`src/rtl/fa_pkg.sv`:
```
// rtl/fa_pkg.sv - shared types, defaults and reference function for the registered full adder
package fa_pkg;

    localparam int FA_DEFAULT_WIDTH = 1;

    typedef struct packed {
        logic c;
        logic s;
    } fa_bit_res_t;

    // Widest legal operand is 64 bits; callers slice [WIDTH:0] so bit WIDTH is the carry-out.
    function automatic logic [64:0] fa_ref(input logic [63:0] a, input logic [63:0] b, input logic cin);
        return {1'b0, a} + {1'b0, b} + {64'd0, cin};
    endfunction

endpackage

```
`src/rtl/fa_cell.sv`:
```
// rtl/fa_cell.sv - combinational 1-bit full adder cell
module fa_cell
    import fa_pkg::*;
(
    input  logic a,
    input  logic b,
    input  logic ci,
    output logic s,
    output logic co
);

    fa_bit_res_t res;

    always_comb begin
        res   = '0;
        res.s = a ^ b ^ ci;
        res.c = (a & b) | (a & ci) | (b & ci);
    end

    assign s  = res.s;
    assign co = res.c;

endmodule

```
`src/rtl/full_adder_reg.sv`:
```
// rtl/full_adder_reg.sv - ripple-carry adder of WIDTH fa_cells with a one-cycle output register
module full_adder_reg
    import fa_pkg::*;
#(
    parameter int WIDTH = FA_DEFAULT_WIDTH
) (
    input  logic             clk,
    input  logic             rst,
    input  logic             in_valid,
    input  logic [WIDTH-1:0] a,
    input  logic [WIDTH-1:0] b,
    input  logic             cin,
    output logic [WIDTH-1:0] s,
    output logic             c,
    output logic             out_valid
);

    logic [WIDTH:0]   carry;
    logic [WIDTH-1:0] sum;

    logic [WIDTH-1:0] s_q, s_d;
    logic             c_q, c_d;
    logic             out_valid_q, out_valid_d;

    assign carry[0] = cin;

    for (genvar i = 0; i < WIDTH; i++) begin : g_cell
        fa_cell u_cell (
            .a  (a[i]),
            .b  (b[i]),
            .ci (carry[i]),
            .s  (sum[i]),
            .co (carry[i+1])
        );
    end

    // Idle cycles keep the last result so undriven operands never reach s/c.
    always_comb begin
        s_d         = s_q;
        c_d         = c_q;
        out_valid_d = 1'b0;
        if (in_valid) begin
            s_d         = sum;
            c_d         = carry[WIDTH];
            out_valid_d = 1'b1;
        end
    end

    always_ff @(posedge clk) begin
        if (rst) begin
            s_q         <= '0;
            c_q         <= 1'b0;
            out_valid_q <= 1'b0;
        end else begin
            s_q         <= s_d;
            c_q         <= c_d;
            out_valid_q <= out_valid_d;
        end
    end

    assign s         = s_q;
    assign c         = c_q;
    assign out_valid = out_valid_q;

endmodule

```
`config.mk`:
```
export PLATFORM = ihp-sg13g2
export DESIGN_NAME = full_adder_reg
export DESIGN_NICKNAME = d
export VERILOG_FILES = /design/src/rtl/fa_pkg.sv /design/src/rtl/fa_cell.sv /design/src/rtl/full_adder_reg.sv
export SDC_FILE = /design/constraint.sdc
export NUM_CORES = 1
export LEC_CHECK = 0
export BUFFER_PORTS_ARGS = -buffer_cell sg13g2_buf_2
export CAP_MARGIN = 20
export CORE_AREA = 18 18 81 84
export CTS_CLUSTER_DIAMETER = 100
export DETAILED_ROUTE_END_ITERATION = 7
export DIE_AREA = 0 0 99 102
export SLEW_MARGIN = 20
export SYNTH_ARGS = -nofsm -noshare
export SYNTH_HDL_FRONTEND = slang
export SYNTH_SLANG_ARGS = --single-unit
export TNS_END_PERCENT = 100
```
`constraint.sdc`:
```
create_clock -name clk -period 0.8 [get_ports clk]
set_input_delay 0.12 -clock clk [delete_from_list [all_inputs] [get_ports clk]]
set_output_delay 0.12 -clock clk [all_outputs]
set_load 0.02 [all_outputs]
```
==> flow_summary.yaml, run 1 <==
status:
  status: "completed"
synth:
  synth_top_area_share_pct: 54.73
  yosys-top-cells-area: "dfrbpq_1 (55%), a21oi_1 (6.8%), nand3_1 (6.8%)"
  netlist.top_cell.by_area: "dfrbpq_1"
  netlist_area_um2: 268.5
  ys_seq_elements: 3
  synthMuxAreaShare_pct: 0
  synth_cells: 16
  avgSynthCellArea_um2: 16.78
  synth_comb_area_leader: "simple AND/OR/NAND/NOR gates"
  ys_seq_area_share_pct: 54.73
  yosysWarnings: 1
  synth-simple-area-share_pct: 18.92
  synth-compound-area-share_pct: 13.51
  synthXorXnorAreaFrac_pct: 5.405
  synth_cell_types: 11
global_routing:
  antenna_found_initial: 0
  metal2_usage_pct: 2.304
  grt_pass1_vias: 120
  grt.busiest_layer: "Metal2"
  grt_pass1_wl_um: 763
  gr-usage-metal4_pct: 0
  grt_util_all_layers_pct: 0.8135
  grt_max_degree: 5
  metal3_usage_pct: 1.078
  grt_remaining_overflow: 0
sta:
  hold_viol_final: 0
  rsz0062_at_grt: "no"
  final_max_slew_viol_count: 0
  fin_ws_ps: 253.8
  fanout_violations: 0
  setup_viol: 0
  fin_crit_ps: 546.2
  fin_crit_sh_pct: 68.28
  setup_tns_ps: 0
  skew_ps: 0
  worst_pin_slew_ps: 93.11
  maxSlewHeadroom_pct: 96.29
  clock.fmax_mhz: 1831
setup_path:
  r2r_cells: 2
  critPathCaptureType: "primary output"
  crit_family: "flip-flops"
  start_kind: "register"
  cp_data_arrival_time_ps: 430
  critPathSlowestCell: "dfrbpq_1"
  crit_buf_inv: 1
  rr_endpoint: "c"
  crit_required_ps: 680
  worstSetupPathType: "register to primary output"
  worstPathCellList: "buf_2"
  cp_max_fo: 2
  slowest_delay_ps: 190
  r2r_slack_ps: 360
  rr_startpoint: "c"
hold_path:
  min_from: "rst"
  hold_end: "out_valid"
  min_path_cells: 2
  hp-class: "primary input to register"
run:
  cap_violations: 0
cells_and_area:
  finalNonFillerCells: 30
  antenna_cells: 0
  drive_gt1_share_pct: 40.00
  nNetsFinal: 37
  nFillCells: 306
  final_common_cell: "buf_2"
  layout_common_cells: "buf_2 (11), dfrbpq_1 (3), tiehi (3)"
  fin_area_um2: 388.3
  multi_input_area_um2: 101.6
  area_delta_synth_final_pct: 44.59
  layout.area.seq_um2: 147.0
power_and_ir_drop:
  p_switching_uw: 75.37
  power_uw: 384.3
  power_per_cell_area_nw_per_um2: 989.8
  sequentialPowerShare_pct: 56.5
  irDropWorstVdd_mv: 0.2870
  p_leak_nw: 227.1
  p_clk_share_pct: 32.8
  internal_power_uw: 308.7
  pwr-share-comb_pct: 10.7
  power_switching_share_pct: 19.61
drt:
  metal4_length_um: 0
  viasPerCell: 4.833
  avgRoutedWirePerCell_um: 20.10
  ant_nets: 0
  drtPass1Iterations: 3
  vias: 145
  drc_errors: 0
  routed_wl_um: 603
  route.metal3.wl_um: 301
  drt_iter0_markers: 23
  drt-metal2-wl_um: 302
floorplan:
  num_tap_cells: 0
  fp-row-count: 17
  ios: 9
  die-area_um2: 10100
  coreArea_um2: 4010
  start_util_pct: 6.697
  die-height_um: 102
  die-width_um: 99
clock_tree:
  path_clk_slew_ps: 30
  cts-resized-gates: 0
  h-tree-depth: 1
  cts_max_path_buffers: 2
  clk_latency_ps: 140
  cts_tree: "built"
  hold_buffers: 0
  clock_sinks: 3
  cts_inserted_buffers: 3
  postCtsSetupBuffers: 0
  root_buffer: "buf_2"
placed_design:
  gp_congestion: 0.4355
  dp_hpwl_um: 499
  place_inst: 26
  port_buffers: 8
  dpl_worst_slack_ps: 179.7
  place_area_um2: 355.6
## per-stage QoR
stage                     utilization, %  hold slack, ps
after global placement             8.869           250.9
after CTS                          9.683           101.1
after detailed placement           8.869           249.2
after global routing               9.683           103.9
final                              9.683           107.1
after floorplan                        -           172.9
## flip-flops by register name, summed over array words and instances, names as in the netlist
register / count
s: 1
out_valid: 1
c: 1
## power by group through the flow
stage | Sequential (mW) | Clock, mW | Combinational (mW)
5_1_grt | 0.218 | 0.140 | 0.0440
2_1_floorplan | 0.225 | 0 | 0.0125
3_5_place_dp | 0.219 | 0 | 0.0408
6_report | 0.217 | 0.126 | 0.0413
3_3_place_gp | 0.219 | 0 | 0.0400
4_1_cts | 0.217 | 0.131 | 0.0410
## layer usage
layer | vias up | part of all wire [%]
Metal3 | 0 | 50
Metal4 | 0 | 0
Metal1 | 83 | -
Metal2 | 62 | 50
Metal5 | - | 0
## area by class of cell
class | count | area share, %
inverter | 2 | 3.271
clock buffer | 3 | 7.009
timing repair buffer | 8 | 18.69
multi-input combinational | 10 | 26.17
sequential | 3 | 37.85
tie | 3 | 5.607
clock inverter | 1 | 1.402
## Yosys cell counts
master    instances
dfrbpq_1          3
a21oi_1           2
nand3_1           2
o21ai_1           2
inv_1             1
inv_2             1
nand4_1           1
nor2_1            1
or4_1             1
tiehi             1
xnor2_1           1
## cell families (layout without fill, tap and decap cells)
family / after synthesis / count (layout)
other cells: 1 / 3
buf+inv: 2 / 14
xor+xnor: 1 / 1
simple gates: 5 / 5
compound gates: 4 / 4
flops: 3 / 3
## worst max path at each step
stage	startpoint	to	slack [ps]	cells past startpoint
after floorplan	cin	s	290	3
after global placement	cin	s	190	4
after detailed placement	cin	s	180	4
after CTS	c	c	240	1
after global routing	c	c	220	1
final	c	c	250	1
Note: power is estimated with default switching activity, not from simulation.
==> run 2, diff against run 1 <==
--- a/config.mk
+++ b/config.mk
@@ -5,6 +5,7 @@
 export SDC_FILE = /design/constraint.sdc
 export NUM_CORES = 1
 export LEC_CHECK = 0
+export ABC_AREA = 1
 export BUFFER_PORTS_ARGS = -buffer_cell sg13g2_buf_2
 export CAP_MARGIN = 20
 export CORE_AREA = 18 18 81 84
==> flow_summary.yaml, run 2 <==
clock_tree:
  hold_buffers: 0
  cts_max_path_buffers: 2
  h-tree-depth: 1
  root_buffer: "buf_2"
  clk_latency_ps: 130
  cts_inserted_buffers: 3
  cts-resized-gates: 0
  path_clk_slew_ps: 30
  postCtsSetupBuffers: 0
  clock_sinks: 3
  cts_tree: "built"
drt:
  viasPerCell: 4.382
  avgRoutedWirePerCell_um: 20.26
  drtPass1Iterations: 4
  drt_iter0_markers: 30
  vias: 149
  routed_wl_um: 689
  drc_errors: 0
  ant_nets: 0
placed_design:
  place_inst: 30
  port_buffers: 8
  gp_congestion: 0.4702
  dp_hpwl_um: 579.2
sta:
  hold_viol_final: 0
  setup_viol: 0
  skew_ps: 0
  fin_crit_sh_pct: 68.40
  fin_crit_ps: 547.2
  maxSlewHeadroom_pct: 95.87
  fanout_violations: 0
  whs_ps: 111.2
  clock.fmax_mhz: 1827
  rsz0062_at_grt: "no"
  worst_pin_slew_ps: 103.6
  final_max_slew_viol_count: 0
  setup_tns_ps: 0
synth:
  synth_common_cells: "dfrbpq_1 (3), inv_1 (2), nand2_1 (2), nand2_2 (2), o21ai_1 (2)"
  netlist.top_cell.by_area: "dfrbpq_1"
  ys_seq_elements: 3
  synth_cells: 20
  netlist_area_um2: 304.8
  avgSynthCellArea_um2: 15.24
  yosysWarnings: 1
  yosys.cell_count.top_type: "dfrbpq_1"
  synth_cell_types: 14
  yosys-top-cells-area: "dfrbpq_1 (48%), nand2_2 (7.1%), o21ai_1 (6.0%)"
  synthFlopType: "dfrbpq_1"
  synth_top_area_share_pct: 48.21
  ys_seq_area_share_pct: 48.21
cells_and_area:
  antenna_cells: 0
  final_common_cell: "buf_2"
  finalNonFillerCells: 34
  drive_gt1_share_pct: 47.06
  layout_common_cells: "buf_2 (11), inv_1 (3), dfrbpq_1 (3), tiehi (3)"
  nFillCells: 313
  post-route-util_pct: 10.59
  nNetsFinal: 41
  area_delta_synth_final_pct: 39.29
status:
  status: "completed"
power_and_ir_drop:
  p_clk_share_pct: 31.5
  power_per_cell_area_nw_per_um2: 921.9
  sequentialPowerShare_pct: 55.4
  p_leak_nw: 223.0
  p_switching_uw: 78.20
  power_switching_share_pct: 19.98
  internal_power_uw: 313.0
  irDropWorstVdd_mv: 1.256
  pwr-share-comb_pct: 13.1
  power_uw: 391.4
floorplan:
  die-area_um2: 10100
  die-width_um: 99
  die-height_um: 102
  fp-row-count: 17
  num_tap_cells: 0
  start_util_pct: 7.602
  coreArea_um2: 4010
  ios: 9
setup_path:
  worstSetupPathType: "register to primary output"
  cp_max_fo: 2
  start_kind: "register"
  crit_buf_inv: 1
  slowest_delay_ps: 190
  critPathSlowestCell: "dfrbpq_1"
  rr_startpoint: "s"
  worstPathCellList: "buf_2"
  crit_family: "flip-flops"
  startpoint: "c"
  cp_data_arrival_time_ps: 430
  critPathCaptureType: "primary output"
  crit_required_ps: 680
global_routing:
  grt_pass1_vias: 168
  grt_remaining_overflow: 0
  grt_max_degree: 6
  grt_pass1_wl_mm: 1.058
  grt_util_all_layers_pct: 1.147
  antenna_found_initial: 0
hold_path:
  min_from: "rst"
  hp-class: "primary input to register"
run:
  cap_violations: 0
-- run 2: cell types whose count changed after synthesis --
cell	change
a21oi_1	-1
a21oi_2	+1
inv_1	+1
nand2_1	+2
nand2_2	+2
nand2b_2	+1
nand3_1	-1
nand4_1	-1
nor2b_1	+1
or4_1	-1
-- run 2: final timing paths --
path	slack (ps)	to	cells after the start
hold reg to reg	340	c	2
hold / removal	110	out_valid	2
setup reg to reg	350	s	2
setup / recovery	250	c	1
-- run 2: final cells by class --
class                   instances  area [µm²]  area share [%]
tie cells                       3       21.77           5.128
repair buffers                  8       72.58           17.09
multi-input cells              13       132.5           31.20
inverters                       3       18.14           4.274
clock buffers                   3       27.22           6.410
clock inverters                 1       5.443           1.282
flip-flops and latches          3       147.0           34.62
-- run 2: metal layers --
metal	wire length, µm	vias to the layer above	track usage [%]
Metal5	0	-	0
Metal4	15	0	0
Metal3	409	2	2.230
Metal2	264	59	2.351
Metal1	-	88	-
-- run 2: stage by stage --
stage | area [µm²] | setup WS, ps
6_report | 424.6 | 252.8
4_1_cts | 424.6 | 245.1
3_3_place_gp | 391.9 | 241.6
5_1_grt | 424.6 | 210.9
3_5_place_dp | 391.9 | 218.3
2_1_floorplan | 319.3 | 314.2
-- run 2: kinds of logic after synthesis --
family	count (synthesis)	synth area share [%]
flip-flops	3	48.21
AO/OA/AOI/OAI	4	13.69
other	1	2.381
buffers and inverters	3	5.952
AND/OR/NAND/NOR	8	25.00
XOR/XNOR	1	4.762
-- run 2: power groups by stage --
| stage | Combinational, mW | Clock (mW) | Sequential, mW |
|---|---|---|---|
| floorplan | 0.0213 | 0 | 0.224 |
| global placement | 0.0495 | 0 | 0.218 |
| detailed placement | 0.0518 | 0 | 0.218 |
| CTS | 0.0520 | 0.128 | 0.217 |
| global route | 0.0576 | 0.144 | 0.217 |
| finish | 0.0513 | 0.123 | 0.217 |
